The PDK used here is IHP SG13G2 with a modified .lib file: the timing, capacitance and power values were changed, while the .lef, .gds and wire RC files are unchanged. All results below are for the modified .lib, and differ from what the original PDK gives.

$ cat src/rtl/rx_100101_pkg.sv
// -----------------------------------------------------------------------------
// rx_100101_pkg
// Shared definitions for the 100101 mirrored-frame receiver and the matching
// pattern generator benches.
//   WORD_W          : width of the recovered data word
//   FRAME_LEN       : serial frame length (forward half + mirrored half)
//   IDX_W           : width of the in-frame bit index
//   PATTERN_DEFAULT : word that raises the receiver's hit pulse by default
//   state_e         : receiver FSM states
//   mirror_ref()    : forward-register bit expected at a given reverse index
// -----------------------------------------------------------------------------
package rx_100101_pkg;

  localparam int WORD_W    = 6;
  localparam int FRAME_LEN = 12;
  localparam int IDX_W     = 4;

  localparam logic [WORD_W-1:0] PATTERN_DEFAULT = 6'b100101;

  // Last forward index (w[0]) and last frame index (w[5] of the mirror).
  localparam logic [IDX_W-1:0] IDX_LAST_FWD = IDX_W'(WORD_W - 1);
  localparam logic [IDX_W-1:0] IDX_LAST     = IDX_W'(FRAME_LEN - 1);

  typedef enum logic [1:0] {
    IDLE = 2'd0,
    FWD  = 2'd1,
    REV  = 2'd2
  } state_e;

  // The mirrored half carries w[0] first, so reverse index i compares
  // against forward bit (i - 6). Out-of-range indices return 0.
  function automatic logic mirror_ref(input logic [WORD_W-1:0] fwd,
                                      input logic [IDX_W-1:0]  idx);
    logic bit_s;
    case (idx)
      4'd6:    bit_s = fwd[0];
      4'd7:    bit_s = fwd[1];
      4'd8:    bit_s = fwd[2];
      4'd9:    bit_s = fwd[3];
      4'd10:   bit_s = fwd[4];
      4'd11:   bit_s = fwd[5];
      default: bit_s = 1'b0;
    endcase
    return bit_s;
  endfunction

endpackage

$ cat src/rtl/rx_100101_sat_cnt.sv
// -----------------------------------------------------------------------------
// sat_cnt
// Parameterised saturating up-counter. Counts inc pulses and sticks at
// all-ones instead of wrapping.
//   clk : rising-edge clock
//   clr : asynchronous active-high reset, clears the count
//   inc : count enable, one step per cycle it is high
//   q   : registered count value
// -----------------------------------------------------------------------------
module sat_cnt
  import rx_100101_pkg::*;
#(
  parameter int W = 8
) (
  input  logic         clk,
  input  logic         clr,
  input  logic         inc,
  output logic [W-1:0] q
);

  localparam logic [W-1:0] CNT_MAX = {W{1'b1}};

  logic [W-1:0] cnt_q;
  logic [W-1:0] cnt_d;

  // Next count: step on inc unless already saturated.
  always_comb begin
    cnt_d = cnt_q;
    if (inc && (cnt_q != CNT_MAX)) begin
      cnt_d = cnt_q + W'(1);
    end else begin
      cnt_d = cnt_q;
    end
  end

  // Count register.
  always_ff @(posedge clk or posedge clr) begin
    if (clr) begin
      cnt_q <= '0;
    end else begin
      cnt_q <= cnt_d;
    end
  end

  assign q = cnt_q;

endmodule

$ cat src/rtl/rx_100101.sv
// -----------------------------------------------------------------------------
// rx_100101
// Serial receiver/checker for the 12-bit mirrored frame
//   w[5] w[4] w[3] w[2] w[1] w[0] w[0] w[1] w[2] w[3] w[4] w[5]
// Locks on start, deserialises the forward half MSB-first, checks that the
// second half mirrors it, and reports the recovered word once per frame.
// Frames repeat back-to-back without a new start.
//   PATTERN : word that raises hit
//   CNT_W   : width of hit_cnt
//   clk     : rising-edge clock
//   clr     : asynchronous active-high reset
//   start   : alignment strobe, high in the cycle din carries w[5]
//   din     : serial data
//   word    : last recovered word (holds between frames)
//   valid   : one-cycle pulse per completed frame
//   err     : mirror mismatch of the last completed frame (holds)
//   hit     : one-cycle pulse with valid for an error-free PATTERN frame
//   hit_cnt : saturating count of hit pulses
// -----------------------------------------------------------------------------
module rx_100101
  import rx_100101_pkg::*;
#(
  parameter logic [WORD_W-1:0] PATTERN = PATTERN_DEFAULT,
  parameter int                CNT_W   = 8
) (
  input  logic              clk,
  input  logic              clr,
  input  logic              start,
  input  logic              din,
  output logic [WORD_W-1:0] word,
  output logic              valid,
  output logic              err,
  output logic              hit,
  output logic [CNT_W-1:0]  hit_cnt
);

  state_e             state_q, state_d;
  logic [IDX_W-1:0]   idx_q,   idx_d;
  logic [WORD_W-1:0]  fwd_q,   fwd_d;
  logic               mm_q,    mm_d;
  logic [WORD_W-1:0]  word_q,  word_d;
  logic               valid_q, valid_d;
  logic               err_q,   err_d;
  logic               hit_q,   hit_d;

  // Mismatch including the current reverse-half compare.
  logic               mm_next_s;
  // Forward register with the current din shifted in as the newest bit.
  logic [WORD_W-1:0]  fwd_shift_s;

  assign fwd_shift_s = {fwd_q[WORD_W-2:0], din};

  // Next-state, datapath and output decode.
  always_comb begin
    state_d   = state_q;
    idx_d     = idx_q;
    fwd_d     = fwd_q;
    mm_d      = mm_q;
    word_d    = word_q;
    valid_d   = 1'b0;
    err_d     = err_q;
    hit_d     = 1'b0;
    mm_next_s = mm_q;

    case (state_q)
      IDLE: begin
        if (start) begin
          // din is w[5] of a fresh frame.
          fwd_d   = fwd_shift_s;
          idx_d   = 4'd1;
          mm_d    = 1'b0;
          state_d = FWD;
        end else begin
          state_d = IDLE;
        end
      end

      FWD: begin
        if (start) begin
          // Resync: drop whatever was collected and restart at w[5].
          fwd_d   = fwd_shift_s;
          idx_d   = 4'd1;
          mm_d    = 1'b0;
          state_d = FWD;
        end else if (idx_q == IDX_LAST_FWD) begin
          fwd_d   = fwd_shift_s;
          idx_d   = idx_q + 4'd1;
          state_d = REV;
        end else begin
          fwd_d   = fwd_shift_s;
          idx_d   = idx_q + 4'd1;
          state_d = FWD;
        end
      end

      REV: begin
        mm_next_s = mm_q | (din ^ mirror_ref(fwd_q, idx_q));
        if (idx_q == IDX_LAST) begin
          // Frame completes even if start arrives on this same edge.
          word_d  = fwd_q;
          valid_d = 1'b1;
          err_d   = mm_next_s;
          hit_d   = (!mm_next_s) && (fwd_q == PATTERN);
          mm_d    = 1'b0;
          state_d = FWD;
          if (start) begin
            // The current din doubles as w[5] of the next frame.
            fwd_d = fwd_shift_s;
            idx_d = 4'd1;
          end else begin
            idx_d = 4'd0;
          end
        end else if (start) begin
          fwd_d   = fwd_shift_s;
          idx_d   = 4'd1;
          mm_d    = 1'b0;
          state_d = FWD;
        end else begin
          mm_d    = mm_next_s;
          idx_d   = idx_q + 4'd1;
          state_d = REV;
        end
      end

      default: begin
        // Unreachable encoding: fall back to a clean idle.
        state_d = IDLE;
        idx_d   = 4'd0;
        mm_d    = 1'b0;
      end
    endcase
  end

  // State, datapath and output registers.
  always_ff @(posedge clk or posedge clr) begin
    if (clr) begin
      state_q <= IDLE;
      idx_q   <= 4'd0;
      fwd_q   <= 6'd0;
      mm_q    <= 1'b0;
      word_q  <= 6'd0;
      valid_q <= 1'b0;
      err_q   <= 1'b0;
      hit_q   <= 1'b0;
    end else begin
      state_q <= state_d;
      idx_q   <= idx_d;
      fwd_q   <= fwd_d;
      mm_q    <= mm_d;
      word_q  <= word_d;
      valid_q <= valid_d;
      err_q   <= err_d;
      hit_q   <= hit_d;
    end
  end

  // Counter steps on the same edge that raises hit, so hit_cnt already
  // includes the current frame while hit is high.
  sat_cnt #(
    .W (CNT_W)
  ) u_hit_cnt (
    .clk (clk),
    .clr (clr),
    .inc (hit_d),
    .q   (hit_cnt)
  );

  assign word  = word_q;
  assign valid = valid_q;
  assign err   = err_q;
  assign hit   = hit_q;

endmodule

$ cat config.mk
export PLATFORM = ihp-sg13g2
export DESIGN_NAME = rx_100101
export DESIGN_NICKNAME = d
export VERILOG_FILES = /design/src/rtl/rx_100101_pkg.sv /design/src/rtl/rx_100101_sat_cnt.sv /design/src/rtl/rx_100101.sv
export SDC_FILE = /design/constraint.sdc
export NUM_CORES = 1
export LEC_CHECK = 0
export ABC_CLOCK_PERIOD_IN_PS = 2100
export BUFFER_PORTS_ARGS = -buffer_cell sg13g2_buf_2
export CAP_MARGIN = 15
export CORE_MARGIN = 22
export CORE_UTILIZATION = 56
export CTS_CLUSTER_DIAMETER = 100
export DETAILED_ROUTE_END_ITERATION = 12
export HOLD_SLACK_MARGIN = 0.15
export LIB_FILES = /design/modified/sg13g2_stdcell_typ_1p20V_25C.lib
export PLACE_DENSITY = 0.92
export SYNTH_ARGS = -nofsm -noshare
export SYNTH_HDL_FRONTEND = slang
export SYNTH_SLANG_ARGS = --single-unit
$ cat constraint.sdc
create_clock -name clk -period 2.1 [get_ports clk]
set_input_delay 0.315 -clock clk [delete_from_list [all_inputs] [get_ports clk]]
set_output_delay 0.315 -clock clk [all_outputs]
set_load 0.03 [all_outputs]
$ cat ihp-sg13g2_excerpts/config.mk
# From ihp-sg13g2/config.mk (excerpt)
# A value set with ?= is a default, which the design's own settings replace.
export DONT_USE_CELLS += \
sg13g2_lgcp_1 \
sg13g2_sighold \
sg13g2_slgcp_1 \
sg13g2_dfrbp_2
export MIN_ROUTING_LAYER    ?= Metal2
export MAX_ROUTING_LAYER    ?= Metal5
$ cat ihp-sg13g2_excerpts/tech.lef
# From ihp-sg13g2/lef/sg13g2_tech.lef (excerpt)
LAYER Metal2
  TYPE ROUTING ;
  DIRECTION VERTICAL ;
  PITCH 0.48 ;
  WIDTH 0.20 ;
END Metal2
LAYER Metal3
  TYPE ROUTING ;
  DIRECTION HORIZONTAL ;
  PITCH 0.42 ;
  WIDTH 0.20 ;
END Metal3
LAYER Metal4
  TYPE ROUTING ;
  DIRECTION VERTICAL ;
  PITCH 0.48 ;
  WIDTH 0.20 ;
END Metal4
LAYER Metal5
  TYPE ROUTING ;
  DIRECTION HORIZONTAL ;
  PITCH 0.42 ;
  WIDTH 0.20 ;
END Metal5
# From ihp-sg13g2/lef/sg13g2_stdcell.lef (excerpt)
SITE CoreSite
  CLASS CORE ;
  SIZE 0.48 BY 3.78 ;
END CoreSite
$ cat ihp-sg13g2_excerpts/setRC.tcl
# From ihp-sg13g2/setRC.tcl (excerpt)
# kohm/um and pF/um, for estimates until the routed wires are extracted.
set_layer_rc -layer Metal2 -resistance 2.53519E-03 -capacitance 1.69121E-04
set_layer_rc -layer Metal3 -resistance 1.54329E-03 -capacitance 1.82832E-04
set_layer_rc -layer Metal4 -resistance 6.31424E-04 -capacitance 1.66454E-04
set_layer_rc -layer Metal5 -resistance 6.84051E-04 -capacitance 8.57431E-05
set_wire_rc -signal -resistance 2.07259E-03 -capacitance 1.73072E-04
set_wire_rc -clock -resistance 2.48603E-03 -capacitance 1.44812E-04
$ cat ihp-sg13g2_excerpts/modified/cells.lib
/* modified .lib: these are not the original PDK's values */
/* Excerpt of the modified library that the flow read. It holds, for a selection of cell families,
   the type with the most instances after synthesis of run 1. It also covers part of the worst setup
   path after synthesis of run 1. Delay tables are given for some arcs of that path, cut to the rows
   and columns near its slews and loads. Where several tables fit an arc's edges, the slowest sets
   its delay; tables that set no delay on this path are left out. Further tables are examples, with
   their first few index points only. Other cells, attributes and tables are omitted. */
/* /design/modified/sg13g2_stdcell_typ_1p20V_25C.lib (modified) */
library (sg13g2_stdcell_typ_1p20V_25C) {
  delay_model : table_lookup;
  capacitive_load_unit (1,pf);
  leakage_power_unit : "1pW";
  time_unit : "1ns";
  voltage_unit : "1V";
  nom_voltage : 1.2;
  power_lut_template (POWER_7x7ds1) {
    variable_1 : input_transition_time;
    variable_2 : total_output_net_capacitance;
  }
  lu_table_template (TIMING_DELAY_7x7ds1) {
    variable_1 : input_net_transition;
    variable_2 : total_output_net_capacitance;
  }
  power_lut_template (passive_POWER_7x1ds1) {
    variable_1 : input_transition_time;
  }
  cell (sg13g2_a21oi_1) {
    area : 9.072;
    cell_leakage_power : 191.177;
    pin (Y) {
      direction : "output";
      function : "!((A1*A2)+B1)";
    }
    pin (A1) {
      direction : "input";
      capacitance : 0.00328517;
    }
    pin (A2) {
      direction : "input";
      capacitance : 0.00332394;
    }
    pin (B1) {
      direction : "input";
      capacitance : 0.00313734;
    }
  }
  cell (sg13g2_a22oi_1) {
    area : 10.8486;
    pin (Y) {
      direction : "output";
      function : "!((A1*A2)+(B1*B2))";
      timing () {
        related_pin : "A2";
        timing_sense : negative_unate;
        timing_type : combinational;
        when : "(A1 * B1)";
        cell_fall (TIMING_DELAY_7x7ds1) {
          index_1 ("0.174, 0.3294");
          index_2 ("0.001, 0.0234, 0.039");
          values ( \
            "0.147673, 0.317883, 0.417666", \
            "0.191401, 0.398357, 0.50954" \
          );
        }
      }
    }
    pin (A1) {
      direction : "input";
      capacitance : 0.00338293;
    }
    pin (A2) {
      direction : "input";
      capacitance : 0.0033743;
    }
    pin (B1) {
      direction : "input";
      capacitance : 0.00331128;
    }
    pin (B2) {
      direction : "input";
      capacitance : 0.00328678;
    }
  }
  cell (sg13g2_and4_1) {
    area : 14.5152;
    cell_leakage_power : 135.199;
    pin (X) {
      direction : "output";
      function : "(A*B*C*D)";
      timing () {
        related_pin : "B";
        timing_sense : positive_unate;
        timing_type : combinational;
        cell_rise (TIMING_DELAY_7x7ds1) {
          index_1 ("0.0186, 0.0966, 0.174");
          index_2 ("0.001, 0.0234");
          values ( \
            "0.184995, 0.305656", \
            "0.227717, 0.34879", \
            "0.261812, 0.385004" \
          );
        }
      }
    }
    pin (A) {
      direction : "input";
      capacitance : 0.00274893;
    }
    pin (B) {
      direction : "input";
      capacitance : 0.00289512;
    }
    pin (C) {
      direction : "input";
      capacitance : 0.00288978;
    }
    pin (D) {
      direction : "input";
      capacitance : 0.00289901;
    }
  }
  cell (sg13g2_buf_1) {
    area : 7.2576;
    cell_leakage_power : 173.198;
    pin (X) {
      direction : "output";
      function : "A";
    }
    pin (A) {
      direction : "input";
      capacitance : 0.00203705;
    }
  }
  cell (sg13g2_buf_8) {
    area : 23.5872;
    pin (X) {
      direction : "output";
      function : "A";
      timing () {
        related_pin : "A";
        timing_sense : positive_unate;
        timing_type : combinational;
        cell_rise (TIMING_DELAY_7x7ds1) {
          index_1 ("0.0186, 0.0966, 0.174");
          index_2 ("0.001, 0.1872, 0.312");
          values ( \
            "0.0899513, 0.207225, 0.277851", \
            "0.150822, 0.269989, 0.340375", \
            "0.190424, 0.312752, 0.382987" \
          );
        }
      }
    }
    pin (A) {
      direction : "input";
      capacitance : 0.0077092;
    }
  }
  cell (sg13g2_dfrbpq_1) {
    area : 48.9888;
    cell_leakage_power : 398.202;
    pin (Q) {
      direction : "output";
      function : "IQ";
      timing () {
        related_pin : "CLK";
        timing_sense : non_unate;
        timing_type : rising_edge;
        cell_rise (TIMING_DELAY_7x7ds1) {
          index_1 ("0.0186, 0.0966");
          index_2 ("0.001, 0.0234");
          values ( \
            "0.184448, 0.261436", \
            "0.228782, 0.306448" \
          );
        }
      }
    }
    pin (CLK) {
      direction : "input";
      capacitance : 0.0025758;
      internal_power () {
        rise_power (passive_POWER_7x1ds1) {
          index_1 ("0.0186, 0.0966");
          values ( \
            "0.00662808, 0.0063963" \
          );
        }
      }
    }
    pin (D) {
      direction : "input";
      capacitance : 0.00132025;
    }
    pin (RESET_B) {
      direction : "input";
      capacitance : 0.00473059;
    }
    ff (IQ,IQN) {
      clear : "RESET_B'";
      clocked_on : "CLK";
      next_state : "D";
    }
  }
  cell (sg13g2_inv_1) {
    area : 5.4432;
    cell_leakage_power : 73.7137;
    pin (Y) {
      direction : "output";
      function : "!(A)";
      timing () {
        related_pin : "A";
        timing_sense : negative_unate;
        timing_type : combinational;
        cell_rise (TIMING_DELAY_7x7ds1) {
          index_1 ("0.0186, 0.0966, 0.174");
          index_2 ("0.001, 0.0234, 0.039");
          values ( \
            "0.01748, 0.0721624, 0.108916", \
            "0.0338584, 0.108272, 0.146491", \
            "0.0420404, 0.136876, 0.179551" \
          );
        }
      }
    }
    pin (A) {
      direction : "input";
      capacitance : 0.00266673;
    }
  }
  cell (sg13g2_mux2_1) {
    area : 18.144;
    cell_leakage_power : 406.459;
    pin (X) {
      direction : "output";
      function : "(!S*A0)+(S*A1)";
      timing () {
        related_pin : "S";
        timing_sense : negative_unate;
        timing_type : combinational;
        when : "(A0 * !A1)";
        cell_rise (TIMING_DELAY_7x7ds1) {
          index_1 ("0.0966, 0.174, 0.3294");
          index_2 ("0.001, 0.0234");
          values ( \
            "0.175658, 0.257487", \
            "0.200096, 0.281894", \
            "0.234782, 0.316655" \
          );
        }
      }
      internal_power () {
        related_pin : "S";
        rise_power (POWER_7x7ds1) {
          index_1 ("0.0186, 0.0966");
          index_2 ("0.001, 0.0234");
          values ( \
            "0.00916754, 0.00955194", \
            "0.00907528, 0.0094402" \
          );
        }
      }
    }
    pin (A0) {
      direction : "input";
      capacitance : 0.00330885;
    }
    pin (A1) {
      direction : "input";
      capacitance : 0.00343269;
    }
    pin (S) {
      direction : "input";
      capacitance : 0.00600987;
    }
  }
  cell (sg13g2_nand2_1) {
    area : 7.2576;
    cell_leakage_power : 62.5591;
    pin (Y) {
      direction : "output";
      function : "!(A*B)";
    }
    pin (A) {
      direction : "input";
      capacitance : 0.00268391;
    }
    pin (B) {
      direction : "input";
      capacitance : 0.00276965;
    }
  }
  cell (sg13g2_nand4_1) {
    area : 10.8864;
    pin (Y) {
      direction : "output";
      function : "!(A*B*C*D)";
      timing () {
        related_pin : "C";
        timing_sense : negative_unate;
        timing_type : combinational;
        cell_fall (TIMING_DELAY_7x7ds1) {
          index_1 ("0.0186, 0.0966, 0.174");
          index_2 ("0.001, 0.0234");
          values ( \
            "0.0839411, 0.272541", \
            "0.11113, 0.304328", \
            "0.130129, 0.33196" \
          );
        }
      }
    }
    pin (A) {
      direction : "input";
      capacitance : 0.00267006;
    }
    pin (B) {
      direction : "input";
      capacitance : 0.00279962;
    }
    pin (C) {
      direction : "input";
      capacitance : 0.00281704;
    }
    pin (D) {
      direction : "input";
      capacitance : 0.00278939;
    }
  }
  cell (sg13g2_nor2_1) {
    area : 7.2576;
    cell_leakage_power : 77.9481;
    pin (Y) {
      direction : "output";
      function : "!(A+B)";
    }
    pin (A) {
      direction : "input";
      capacitance : 0.00361841;
    }
    pin (B) {
      direction : "input";
      capacitance : 0.00347368;
    }
  }
  cell (sg13g2_nor2b_1) {
    area : 9.072;
    pin (Y) {
      direction : "output";
      function : "!(A+!B_N)";
      timing () {
        related_pin : "B_N";
        timing_sense : positive_unate;
        timing_type : combinational;
        cell_rise (TIMING_DELAY_7x7ds1) {
          index_1 ("0.0186, 0.0966, 0.174, 0.3294");
          index_2 ("0.001, 0.0234, 0.039");
          values ( \
            "0.104241, 0.294639, 0.424841", \
            "0.152872, 0.343628, 0.474231", \
            "0.184134, 0.375153, 0.505708", \
            "0.228607, 0.42078, 0.551639" \
          );
        }
      }
    }
    pin (A) {
      direction : "input";
      capacitance : 0.00347894;
    }
    pin (B_N) {
      direction : "input";
      capacitance : 0.00269646;
    }
  }
  cell (sg13g2_o21ai_1) {
    area : 9.072;
    cell_leakage_power : 130.439;
    pin (Y) {
      direction : "output";
      function : "!((A1+A2)*B1)";
      timing () {
        related_pin : "A1";
        timing_sense : negative_unate;
        timing_type : combinational;
        cell_rise (TIMING_DELAY_7x7ds1) {
          index_1 ("0.0186, 0.0966, 0.174");
          index_2 ("0.001, 0.0234, 0.039");
          values ( \
            "0.0668415, 0.223627, 0.330984", \
            "0.0953483, 0.256032, 0.363672", \
            "0.113884, 0.283765, 0.391799" \
          );
        }
      }
      internal_power () {
        related_pin : "B1";
        rise_power (POWER_7x7ds1) {
          index_1 ("0.0186, 0.0966, 0.174");
          index_2 ("0.001, 0.0234, 0.039");
          values ( \
            "0.00138091, 0.00179967, 0.00179346", \
            "0.00125586, 0.00160722, 0.00163899", \
            "0.00137676, 0.00148926, 0.00160045" \
          );
        }
      }
    }
    pin (A1) {
      direction : "input";
      capacitance : 0.00313554;
    }
    pin (A2) {
      direction : "input";
      capacitance : 0.00310676;
    }
    pin (B1) {
      direction : "input";
      capacitance : 0.00298496;
    }
  }
  cell (sg13g2_or3_1) {
    area : 12.7008;
    cell_leakage_power : 141.431;
    pin (X) {
      direction : "output";
      function : "(A+B+C)";
      timing () {
        related_pin : "A";
        timing_sense : positive_unate;
        timing_type : combinational;
        cell_rise (TIMING_DELAY_7x7ds1) {
          index_1 ("0.0186, 0.0966, 0.174");
          index_2 ("0.001, 0.0234");
          values ( \
            "0.0916701, 0.18772", \
            "0.149728, 0.246337", \
            "0.189199, 0.28736" \
          );
        }
      }
    }
    pin (A) {
      direction : "input";
      capacitance : 0.00321685;
    }
    pin (B) {
      direction : "input";
      capacitance : 0.00313426;
    }
    pin (C) {
      direction : "input";
      capacitance : 0.00297982;
    }
  }
  cell (sg13g2_xnor2_1) {
    area : 14.5152;
    cell_leakage_power : 165.552;
    pin (Y) {
      direction : "output";
      function : "!(A^B)";
      timing () {
        related_pin : "B";
        timing_sense : positive_unate;
        timing_type : combinational;
        when : "A";
        cell_fall (TIMING_DELAY_7x7ds1) {
          index_1 ("0.0186, 0.0966, 0.174");
          index_2 ("0.001, 0.0234");
          values ( \
            "0.117981, 0.267632", \
            "0.170491, 0.324098", \
            "0.204587, 0.360092" \
          );
        }
      }
    }
    pin (A) {
      direction : "input";
      capacitance : 0.00590288;
    }
    pin (B) {
      direction : "input";
      capacitance : 0.00534273;
    }
  }
}
# results with the modified .lib
* After elaboration in Yosys (flattened, before gate mapping)
Cells that the tools add are included.
** Word-level totals
- Logic and storage cells :: 59
- Input bits :: 4
- Bits in registers :: 30
- Output and inout port bits :: 17
** Cells by class
- Bitwise logic cells :: 2
- Add/sub/neg operators :: 2
- Equality and inequality tests :: 14
- Mux-type cells :: 23
- Reductions and logical operators :: 9
** Operator list (count)
- == test 4 bit, second input constant :: 4
- == test 4 x 3 -> 1 bit, second input constant :: 3
- 2-to-1 mux 4 bit :: 3
- one-hot mux 4 bit (3 select lines) :: 1
- one-hot mux 6 bit (2 select lines) :: 1
- 2-to-1 mux 1 bit :: 10
- adder 8 x 1 -> 8 bit, second input constant :: 1
- 2-to-1 mux 2 bit :: 4
- != test 8 bit, second input constant :: 1
- == test 6 bit, second input constant :: 1
- 2-to-1 mux 6 bit :: 1
- one-hot mux 1 bit (6 select lines) :: 1
- one-hot mux 2 bit (3 select lines) :: 1
- adder 4 x 1 -> 4 bit, second input constant :: 1
- != test 2 x 1 -> 1 bit, second input constant :: 2
- AND reduction 2 bit :: 2
- OR reduction 2 bit :: 2
- == test 2 x 1 -> 1 bit, second input constant :: 1
- == test 2 bit, second input constant :: 1
- logical AND 1 bit :: 2
- logical NOT 2 bit :: 1
- != test 2 bit, second input constant :: 1
- one-hot mux 1 bit (2 select lines) :: 1
- nonzero test 2 bit :: 1
- 3 further kinds :: 3

* Depth between registers and ports, before layout
Gate-level depths: netlist of run 1.
- Word-level depth :: 10
- Gate-level depth with buffers :: 9
- Mapped depth without buffers :: 6

* Hierarchy
From an unflattened synthesis of run 1, not the netlist that was laid out.
** Second synthesis, totals
- Cells, all modules :: 138
- Area total of the unflattened synthesis :: 2663.5 sq um
** Modules (own cells, without submodules)
- rx_100101 :: sequential area each 1077.8 sq um, area an instance 1979.4 sq um, cells each 101, instances 1
- sat_cnt :: sequential area each 391.9 sq um, area an instance 684.0 sq um, cells each 37, instances 1

* Worst setup path after synthesis of run 1
OpenSTA, ideal clock, no wires.
- Path kind :: reg2reg
- From :: reg idx_q[3]
- To :: reg u_hit_cnt.cnt_q[2], in the netlist u_hit_cnt.q[2]
- Library setup time :: 0.163 ns
- Data arrival time :: 1.591 ns
- Path slack :: 0.346 ns
- Clock period less this slack :: 1.754 ns
- Stages on the path, launching flop included :: 8
- Path buffers :: 1
- Data required time :: 1.937 ns
- Cell sequence :: dfrbpq_1 nor2b_1 a22oi_1 mux2_1 and4_1 buf_8 nand4_1 xnor2_1
** On the way
- Word-level cells in the longest chain between the ends :: 10
- Elaborated cells between the ends (all ways) :: 15
- Those cells by class :: 6 x eq/ne; 4 x mux; 2 x bitwise; 3 x reduce/logical
** Ends and longest elaborated chain
- from (decl) :: RTL line rx_100101.sv:38 : logic [IDX_W-1:0] idx_q, idx_d;
- from (signal assigned) :: RTL line rx_100101.sv:147 : idx_q <= idx_d;
- == test 4 bit (tied with other cells) :: RTL line rx_100101_pkg.sv:35, rx_100101.sv:98
- one-hot mux 1 bit (6 select lines) :: RTL line rx_100101_pkg.sv:35 : case (idx)
- 2-to-1 mux 1 bit :: RTL line rx_100101.sv:65 : case (state_q)
- XOR 1 bit :: RTL line rx_100101.sv:97 : mm_next_s = mm_q | (din ^ mirror_ref(fwd_q, idx_q));
- bitwise OR 1 bit :: RTL line rx_100101.sv:97
- logical NOT 1 bit :: RTL line rx_100101.sv:103 : hit_d = (!mm_next_s) && (fwd_q == PATTERN);
- logical AND 1 bit :: RTL line rx_100101.sv:103
- 2-to-1 mux 1 bit * :: RTL line rx_100101.sv:98 : if (idx_q == IDX_LAST) begin
- 2-to-1 mux 1 bit * :: RTL line rx_100101.sv:65
- via hit_d :: RTL line rx_100101.sv:44 : logic hit_q, hit_d;
- logical AND 1 bit * :: RTL line rx_100101_sat_cnt.sv:29 : if (inc && (cnt_q != CNT_MAX)) begin
- to (signal assigned) :: RTL line rx_100101_sat_cnt.sv:41 : cnt_q <= cnt_d;
- to (decl) :: RTL line rx_100101_sat_cnt.sv:23 : logic [W-1:0] cnt_q;
The timed path passes the listed nets; every way through them passes the cells marked *. The select of a mux whose other input is x is not followed.
A chain may end at the register's enable or synchronous reset.

* Worst setup path in the final report of run 1
- From :: reg idx_q[3]
- To :: reg u_hit_cnt.cnt_q[6], in the netlist u_hit_cnt.q[6]
** On the way
- Word-level cells in the longest chain between the ends :: 10
- Elaborated cells between the ends (all ways) :: 15
- Those cells by class :: 6 x eq/ne; 4 x mux; 2 x bitwise; 3 x reduce/logical
** Ends and longest elaborated chain (RTL line)
- == test 4 bit (tied with other cells) :: rx_100101_pkg.sv:35, rx_100101.sv:98
- one-hot mux 1 bit (6 select lines) :: rx_100101_pkg.sv:35
- 2-to-1 mux 1 bit :: rx_100101.sv:65
- XOR 1 bit :: rx_100101.sv:97
- bitwise OR 1 bit :: rx_100101.sv:97
- logical NOT 1 bit :: rx_100101.sv:103
- logical AND 1 bit :: rx_100101.sv:103
- 2-to-1 mux 1 bit * :: rx_100101.sv:98
- 2-to-1 mux 1 bit * :: rx_100101.sv:65
- logical AND 1 bit * :: rx_100101_sat_cnt.sv:29
Every way passes the cells marked *; elsewhere a longest branch is shown, timed or not. The select of a mux whose other input is x is not followed.

* Use of the excerpt's cells after synthesis of run 1
** Instances and area
- dfrbpq_1 :: count 30, total area 1469.7 sq um
- mux2_1 :: count 15, total area 272.2 sq um
- o21ai_1 :: count 10, total area 90.7 sq um
- nand2_1 :: count 8, total area 58.1 sq um
- a21oi_1 :: count 7, total area 63.5 sq um
- nor2_1 :: count 7, total area 50.8 sq um
- inv_1 :: count 7, total area 38.1 sq um
- xnor2_1 :: count 6, total area 87.1 sq um
- and4_1 :: count 4, total area 58.1 sq um
- nor2b_1 :: count 4, total area 36.3 sq um
- nand4_1 :: count 3, total area 32.7 sq um
- a22oi_1 :: count 3, total area 32.5 sq um
- buf_1 :: count 3, total area 21.8 sq um
- buf_8 :: count 1, total area 23.6 sq um
- or3_1 :: count 1, total area 12.7 sq um
- types not in the excerpt (13) :: count 26, total area 283.0 sq um
- all cells :: count 135, total area 2630.8 sq um

* Cell delays on the worst setup path before layout of run 1
OpenSTA, ideal clock, no wires.
** Start of the path
- Path kind :: reg2reg
- Clock arrival at the launching flip-flop :: 0.0000 ns
** Arcs
- dfrbpq_1 :: arc CLK -> Q, edges rise -> rise, input transition 0.0000 ns, fanout 6, load capacitance 0.0182 pF, arc delay 0.2328 ns, output arrival 0.2328 ns
- nor2b_1 :: arc B_N -> Y, edges rise -> rise, input transition 0.0980 ns, fanout 4, load capacitance 0.0126 pF, arc delay 0.2521 ns, output arrival 0.4849 ns
- a22oi_1 :: arc A2 -> Y, edges rise -> fall, input transition 0.1884 ns, fanout 1, load capacitance 0.0060 pF, arc delay 0.1901 ns, output arrival 0.6750 ns
- mux2_1 :: arc S -> X, edges fall -> rise, input transition 0.1189 ns, fanout 2, load capacitance 0.0058 pF, arc delay 0.2004 ns, output arrival 0.8754 ns
- and4_1 :: arc B -> X, edges rise -> rise, input transition 0.0507 ns, fanout 1, load capacitance 0.0078 pF, arc delay 0.2394 ns, output arrival 1.1148 ns
- buf_8 :: arc A -> X, edges rise -> rise, input transition 0.0834 ns, fanout 10, load capacitance 0.0275 pF, arc delay 0.1574 ns, output arrival 1.2722 ns
- nand4_1 :: arc C -> Y, edges rise -> fall, input transition 0.0483 ns, fanout 1, load capacitance 0.0053 pF, arc delay 0.1310 ns, output arrival 1.4032 ns
- xnor2_1 :: arc B -> Y, edges fall -> fall, input transition 0.1306 ns, fanout 1, load capacitance 0.0013 pF, arc delay 0.1877 ns, output arrival 1.5910 ns
** End of the path
- Data arrival time :: 1.5910 ns
- Data required time :: 1.9369 ns
- Path slack :: 0.3459 ns

# results with the modified .lib
==> Implementation_results.wiki, run 1 <==
{| class="wikitable"
! Metric !! Value
|-
| Number of primary I/O pins || 21
|-
| Setup repair after global routing missed its margin || no
|-
| CP Cell Sequence || nor2b_2, a22oi_1, mux2_1, and4_2, buf_2, and4_1, nor2_1
|-
| Metal2 routed wirelength after detailed routing || 2490 um
|-
| Clock buffers created by TritonCTS || 9
|-
| Final weighted congestion of routability-driven global placement || 0.487
|-
| Leak || 119 nW
|-
| Via total after detailed routing || 1,028
|-
| Fraction of layout cells with a size suffix above 1 || 21.9%
|-
| Clock slew seen by the registers of the worst setup and hold paths || 100 ps
|-
| Placed Cells || 157
|-
| Worst slew margin || 80.5%
|-
| Required time of the critical path || 2370 ps
|-
| Post-synthesis share of cell area spent on xor and xnor gates || 3.86%
|-
| Tapcell count || 0
|-
| Worst setup path class || reg2reg
|-
| Effective utilization at floorplan || 60.1%
|-
| Number of buffer cells added on primary ports || 20
|-
| WP data arrival || 2250 ps
|-
| Maximum clock rate || 505 MHz
|-
| Deepest clock path buffer count || 2
|-
| End of the worst register-to-register path || u_hit_cnt.q[6]$_DFFE_PP0P_
|-
| Mean number of vias per cell || 6.08
|-
| Antenna violations before repair || 0
|-
| Simple-gate share of the synthesized area || 17.4%
|-
| Endpoints failing setup || 0
|-
| Register-to-Register Path Depth || 7
|-
| DR DRC count || 0
|-
| Number of distinct library cells after synthesis || 28
|-
| Vias in the first global route || 1,085
|-
| Post-route non-filler standard cell count || 169
|-
| Max-Cap Viols || 0
|-
| Maximum single-stage delay on the critical path || 330 ps
|-
| Final net count || 173
|-
| CTS tree || done
|-
| Number of max-fanout violations in the final report || 0
|-
| Max Fanout on Critical Path || 7
|-
| Shortest period the worst path allows || 1980 ps
|-
| Total track usage || 5.19%
|-
| Pwr per Cell Area || 364 mW/mm2
|-
| Die outline area || 0.0127 mm2
|-
| Width of the die || 113 um
|-
| Overall power consumption || 0.00106 W
|-
| Number of hold-slack violations in the final timing report || 0
|-
| Result of the run || complete, no violations
|-
| Number of antenna cells inserted || 0
|-
| Total global routing overflow || 0
|-
| DP Area || 0.00280 mm2
|-
| Setup fix buffers added after clock tree synthesis || 0
|-
| Category of cells accounting for the largest share of critical-path delay || simple AND/OR/NAND/NOR gates
|-
| Master cell of the clock root buffer || buf_2
|-
| Largest family of logic cells by synthesized area || simple AND/OR/NAND/NOR gates
|-
| Number of optimization iterations in the first detailed-route pass || 4
|-
| Global-route wire length before repair || 6970 um
|-
| Worst setup slack for register-to-register paths || 120 ps
|-
| Metal3 wire length || 1730 um
|-
| Post-synthesis instance area || 0.00263 mm2
|-
| Type of the tightest min-delay check || in2async
|-
| Setup skew after layout || 22.1 ps
|-
| Residual antenna-violating net count after detailed routing || 0
|-
| Average wire length per cell after detail routing || 25.5 um
|-
| Die height || 113 um
|-
| Top library cells by usage in the layout, fill and taps aside || buf_2 (30), dfrbpq_1 (28), mux2_1 (15), o21ai_1 (10), inv_1 (9)
|-
| Layout fillers || 195
|-
| Post-synthesis instance total || 135
|-
| Portion of the clock cycle consumed by the worst path in the final layout || 94.3%
|-
| Startpoint class of the critical path || flip-flop
|-
| Worst setup EP type || flip-flop
|-
| Number of slew-limit violations in the final report || 0
|-
| Sequential cell area fraction in the yosys report || 55.9%
|-
| Largest net degree at the start of global routing || 9
|-
| Least-Margin Pin Slew || 489 ps
|-
| Layout overhead on the synthesized area || 11.1%
|-
| Share of cell area taken by muxes after synthesis || 10.3%
|-
| Number of core rows || 17
|-
| Area of all placed cells without fillers || 0.00292 mm2
|-
| Leading cell type in the layout, fill and taps excluded || buf_2
|-
| Total length of routed wires || 4310 um
|-
| Slowest CP cell || and4_2
|-
| Clock insertion delay at the later pin of the skew report || 390 ps
|-
| Warning count from the yosys run || 1
|-
| DR iter-0 viols || 85
|-
| Deepest level of the CTS H-tree || 3
|-
| Yosys reg bits || 30
|-
| Clock sink total || 30
|-
| Share of the synthesized area in compound gates (AO/OA/AOI/OAI) || 8.07%
|-
| Worst R2R Start || idx_q[3]$_DFFE_PP0P_
|-
| Metal4 wirelength from detailed routing || 88 um
|-
| Placeable core region || 0.00438 mm2
|-
| Peak supply drop || 2.70 mV
|-
| DP Wirelength || 3290 um
|-
| Setup TNS after final layout || 0 ps
|-
| Nets in the synthesized netlist || 139
|-
| Final core occ || 66.7%
|-
| Worst Path Buf+Inv || 1
|-
| Syn Area/Cell || 19.5 um2
|}
==> registers in the layout, summed over array words and instances (netlist names) <==
register / flops
u_hit_cnt.q: 8
idx_q: 4
err: 1
hit: 1
state_q: 2
mm_q: 1
fwd_q: 6
word: 6
valid: 1
==> worst reg2reg max path: stages, from the launching register on <==
cell,delay (ps)
dfrbpq_1,320
nor2b_2,260
a22oi_1,200
mux2_1,220
and4_2,330
buf_2,200
and4_1,260
nor2_1,70
==> power by group <==
group / internal (W) / total [W] / switching [W]
clock: 0.0000873 / 0.000205 / 0.000118
sequential: 0.000534 / 0.000618 / 0.0000844
combinational: 0.000117 / 0.000241 / 0.000124
total: 0.000738 / 0.00106 / 0.000326
==> metal layers <==
| metal | part of all wire (%) | track usage (%) |
|---|---|---|
| Metal5 | 0 | 0 |
| Metal4 | 2.0 | 0 |
| Metal3 | 40 | 7.03 |
| Metal2 | 58 | 14.8 |
==> layout make-up <==
| cell class | instances | area [um2] | share of cell area [%] |
|---|---|---|---|
| inverters | 7 | 38.1 | 1.30 |
| flip-flops and latches | 30 | 1470 | 50.4 |
| multi-input cells | 91 | 1050 | 36.1 |
| repair buffers | 30 | 265 | 9.06 |
| clock buffers | 9 | 81.6 | 2.79 |
| clock inverters | 2 | 10.9 | 0.372 |
==> cells by family (layout without fill, tap and decap cells) <==
family                    count (synthesis)  after routing
and+or+nand+nor                          47             47
DFF                                      30             30
AOI/OAI and AO/OA                        22             22
muxes                                    15             15
buffers and inverters                    14             48
xor gates and xnor gates                  7              7
==> per-stage QoR <==
stage | hold slack [ps] | worst slack (ps)
5_1_grt | 212 | 42.1
3_3_place_gp | 318 | 183
3_5_place_dp | 326 | 47.9
4_1_cts | 174 | 21.6
6_report | 277 | 120
2_1_floorplan | 341 | 346
==> Yosys cell counts <==
library cell / instances / area share [%]
dfrbpq_1: 30 / 56
mux2_1: 15 / 10
o21ai_1: 10 / 3.4
nand2_1: 8 / 2.2
a21oi_1: 7 / 2.4
inv_1: 7 / 1.4
nor2_1: 7 / 1.9
xnor2_1: 6 / 3.3
and2_1: 4 / 1.4
and4_1: 4 / 2.2
nand2b_1: 4 / 1.4
nand3_1: 4 / 1.4
nor2b_1: 4 / 1.4
a22oi_1: 3 / 1.2
buf_1: 3 / 0.83
nand4_1: 3 / 1.2
a21o_1: 2 / 0.97
and3_1: 2 / 0.97
buf_2: 2 / 0.69
nor3_1: 2 / 0.69
buf_4: 1 / 0.55
buf_8: 1 / 0.90
nand2b_2: 1 / 0.55
nand3b_1: 1 / 0.48
nor4_2: 1 / 0.83
or2_1: 1 / 0.34
or3_1: 1 / 0.48
xor2_1: 1 / 0.55
==> worst max-delay path by stage <==
stage | start | to | slack (ps) | depth (start not counted)
4_1_cts | idx_q[3]$_DFFE_PP0P_ | u_hit_cnt.q[6]$_DFFE_PP0P_ | 20 | 7
3_5_place_dp | idx_q[3]$_DFFE_PP0P_ | u_hit_cnt.q[6]$_DFFE_PP0P_ | 50 | 7
6_report | idx_q[3]$_DFFE_PP0P_ | u_hit_cnt.q[6]$_DFFE_PP0P_ | 120 | 7
2_1_floorplan | idx_q[3]$_DFFE_PP0P_ | u_hit_cnt.q[2]$_DFFE_PP0P_ | 350 | 7
3_3_place_gp | idx_q[3]$_DFFE_PP0P_ | u_hit_cnt.q[6]$_DFFE_PP0P_ | 180 | 7
5_1_grt | idx_q[3]$_DFFE_PP0P_ | u_hit_cnt.q[6]$_DFFE_PP0P_ | 40 | 7
==> timing repair <==
item | in CTS | in global routing
resized for setup | 0 | 6
setup endpoints to repair | 0 | 1
hold buffers | 0 | 1
endpoints found under the hold margin | 0 | 1
Note: power is estimated with default switching activity, not from simulation.
==> run 2, diff against run 1 <==
--- a/config.mk
+++ b/config.mk
@@ -5,16 +5,17 @@
 export SDC_FILE = /design/constraint.sdc
 export NUM_CORES = 1
 export LEC_CHECK = 0
-export ABC_CLOCK_PERIOD_IN_PS = 2100
+export ABC_CLOCK_PERIOD_IN_PS = 1800
 export BUFFER_PORTS_ARGS = -buffer_cell sg13g2_buf_2
 export CAP_MARGIN = 15
+export CORE_ASPECT_RATIO = 0.8
 export CORE_MARGIN = 22
-export CORE_UTILIZATION = 56
+export CORE_UTILIZATION = 51
 export CTS_CLUSTER_DIAMETER = 100
 export DETAILED_ROUTE_END_ITERATION = 12
 export HOLD_SLACK_MARGIN = 0.15
 export LIB_FILES = /design/modified/sg13g2_stdcell_typ_1p20V_25C.lib
-export PLACE_DENSITY = 0.92
+export PLACE_DENSITY = 0.89
 export SYNTH_ARGS = -nofsm -noshare
 export SYNTH_HDL_FRONTEND = slang
 export SYNTH_SLANG_ARGS = --single-unit
==> constraint.sdc (replaced) <==
create_clock -name clk -period 1.8 [get_ports clk]
set_input_delay 0.27 -clock clk [delete_from_list [all_inputs] [get_ports clk]]
set_output_delay 0.27 -clock clk [all_outputs]
set_load 0.03 [all_outputs]
# results with the modified .lib
==> Implementation_results.wiki, run 2 (synthesis gave the netlist of run 1 again) <==
{| class="wikitable"
! Metric !! Value
|-
| Mean number of vias per cell || 6.47 (+6.3%)
|-
| Least-Margin Pin Slew || 548 ps (+58.9 ps)
|-
| WP data arrival || 1970 ps (-280 ps)
|-
| Startpoint class of the critical path || flip-flop
|-
| Clock slew seen by the registers of the worst setup and hold paths || 70 ps (-30 ps)
|-
| Number of max-fanout violations in the final report || 0 (unchanged)
|-
| Combinational cell fraction of total power || 23.5% (+0.9 points)
|-
| Endpoints failing setup || 0 (unchanged)
|-
| Number of core rows || 16 (-1)
|-
| Worst setup path class || reg2reg
|-
| Number of optimization iterations in the first detailed-route pass || 4 (unchanged)
|-
| Die height || 108 um (-3.8%)
|-
| Final weighted congestion of routability-driven global placement || 0.502 (+3.2%)
|-
| Average wire length per cell after detail routing || 26.0 um (+1.8%)
|-
| Peak supply drop || 2.43 mV (-10%)
|-
| Clock sink total || 30 (unchanged)
|-
| Max Fanout on Critical Path || 8 (+1)
|-
| Leading cell type in the layout, fill and taps excluded || dfrbpq_1
|-
| Tapcell count || 0 (unchanged)
|-
| CTS tree || done
|-
| Portion of the clock cycle consumed by the worst path in the final layout || 96.5% (+2.3 points)
|-
| Worst setup EP type || flip-flop
|-
| DP Wirelength || 3410 um (+3.7%)
|-
| Deepest level of the CTS H-tree || 3 (unchanged)
|-
| Antenna violations before repair || 0 (unchanged)
|-
| Worst slack on hold paths || 179 ps (-97.8 ps)
|-
| Via total after detailed routing || 1,138 (+11%)
|-
| Relative contribution of the clock network to total power || 24.8% (+5.5 points)
|-
| Pwr per Cell Area || 453 mW/mm2 (+24%)
|-
| Max-Cap Viols || 0 (unchanged)
|-
| Worst-case setup margin in the final layout || 62.2 ps (-57.7 ps)
|-
| Metal3 wire length || 1940 um (+12%)
|-
| Width of the die || 124 um (+10%)
|-
| DR DRC count || 0 (unchanged)
|-
| Vias in the first global route || 1,208 (+11%)
|-
| Clock insertion delay at the later pin of the skew report || 370 ps (-20 ps)
|-
| Final net count || 180 (+4.0%)
|-
| Layout overhead on the synthesized area || 15.8%
|-
| Die outline area || 0.0135 mm2 (+6.2%)
|-
| Switching power of the nets || 0.000414 W (+27%)
|-
| Placeable core region || 0.00485 mm2 (+11%)
|-
| Fraction of layout cells with a size suffix above 1 || 24.4% (+2.5 points)
|-
| Largest net degree at the start of global routing || 9 (unchanged)
|-
| Type of the tightest min-delay check || in2reg
|-
| Maximum clock rate || 575 MHz (+14%)
|-
| Design internal power || 0.000966 W (+31%)
|-
| Required time of the critical path || 2030 ps (-340 ps)
|-
| Number of hold-slack violations in the final timing report || 0 (unchanged)
|-
| Number of hold-repair buffers added at the cts stage || 0 (unchanged)
|-
| Residual antenna-violating net count after detailed routing || 0 (unchanged)
|-
| Largest register FFs || 8 (unchanged)
|-
| Number of slew-limit violations in the final report || 0 (unchanged)
|-
| Total length of routed wires || 4570 um (+6.0%)
|-
| Global-route wire length before repair || 7590 um (+8.9%)
|-
| Number of primary I/O pins || 21 (unchanged)
|-
| Metal2 routed wirelength after detailed routing || 2480 um (-0.56%)
|-
| Total track usage || 5.02% (-0.18 points)
|-
| Effective utilization at floorplan || 54.3% (-5.8 points)
|-
| Leak || 146 nW (+23%)
|-
| Metal4 wirelength from detailed routing || 141 um (+60%)
|-
| Clock buffers created by TritonCTS || 9 (unchanged)
|-
| Shortest period the worst path allows || 1740 ps (-242 ps)
|-
| Total global routing overflow || 0 (unchanged)
|-
| Final core occ || 62.8% (-3.9 points)
|-
| Worst setup slack after placement || -73.3 ps (-121 ps)
|-
| Master cell of the clock root buffer || buf_4
|-
| DR iter-0 viols || 89 (+4.7%)
|-
| Result of the run || complete, no violations
|-
| Setup repair after global routing missed its margin || yes
|-
| Reg power frac || 51.7% (-6.4 points)
|-
| Setup TNS after final layout || 0 ps (unchanged)
|-
| Worst slew margin || 78.1% (-2.3 points)
|-
| Switching share of total power || 30.0% (-0.66 points)
|-
| Deepest clock path buffer count || 2 (unchanged)
|-
| Overall power consumption || 0.00138 W (+30%)
|-
| Top library cells by usage in the layout, fill and taps aside || dfrbpq_1 (27), buf_2 (21), mux2_1 (15), buf_1 (15), o21ai_1 (10)
|-
| Number of antenna cells inserted || 0 (unchanged)
|-
| Number of buffer cells added on primary ports || 20 (unchanged)
|-
| Setup skew after layout || 13.2 ps (-8.90 ps)
|}
run 2: metrics by stage:
stage	instance area, um2	std cells
floorplan	2630	135
global route	3050	176
detailed placement	2840	162
CTS	3000	175
finish	3050	176
global placement	2840	162
run 2: worst max-delay path, cell delays in order (launching register included):
cell and delay (ps):
dfrbpq_2 260, nor2b_2 200, a22oi_1 170, mux2_1 210
and4_2 370, and4_1 320, nor2_2 60
run 2: path summary, 6_finish.rpt:
check | startpoint | endpoint | slack [ps] | cells past startpoint
setup / recovery | idx_q[3]$_DFFE_PP0P_ | u_hit_cnt.q[6]$_DFFE_PP0P_ | 60 | 6
hold / removal | start | idx_q[2]$_DFFE_PP0P_ | 180 | 2
setup reg to reg | idx_q[3]$_DFFE_PP0P_ | u_hit_cnt.q[6]$_DFFE_PP0P_ | 60 | 6
hold reg to reg | err$_DFFE_PP0P_ | err$_DFFE_PP0P_ | 340 | 2
max in group asynchronous | clr | state_q[0]$_DFF_PP0_ | 1050 | 3
min in group asynchronous | clr | fwd_q[3]$_DFFE_PP0P_ | 260 | 2
run 2: cell type report:
type | instances | area [um2]
Fill cell | 223 | 1800
Clock buffer | 9 | 131
Timing Repair Buffer | 37 | 323
Multi-Input combinational cell | 91 | 1070
Sequential cell | 30 | 1480
Clock inverter | 2 | 10.9
Inverter | 7 | 38.1
run 2: what timing repair did:
item	4_1_cts	5_1_grt
gates resized for setup	5	8
cloned	0	0
setup endpoints to repair	5	11
pin swaps	2	5
setup buffers	2	1
run 2: power by group through the flow:
stage                     logic (W)  registers [W]  clock network [W]
after CTS                  0.000314       0.000710           0.000347
after global placement     0.000289       0.000712                  0
after detailed placement   0.000306       0.000718                  0
final                      0.000324       0.000713           0.000343
after global routing       0.000358       0.000724           0.000370
after floorplan            0.000256       0.000688                  0
run 2: routing by layer:
layer / GRT usage [%] / share of wire, % / up-vias
Metal1: - / - / 571
Metal2: 13.0 / 54 / 534
Metal3: 7.62 / 42 / 31
Metal4: 0.103 / 3.1 / 2
Metal5: 0 / 0.24 / -
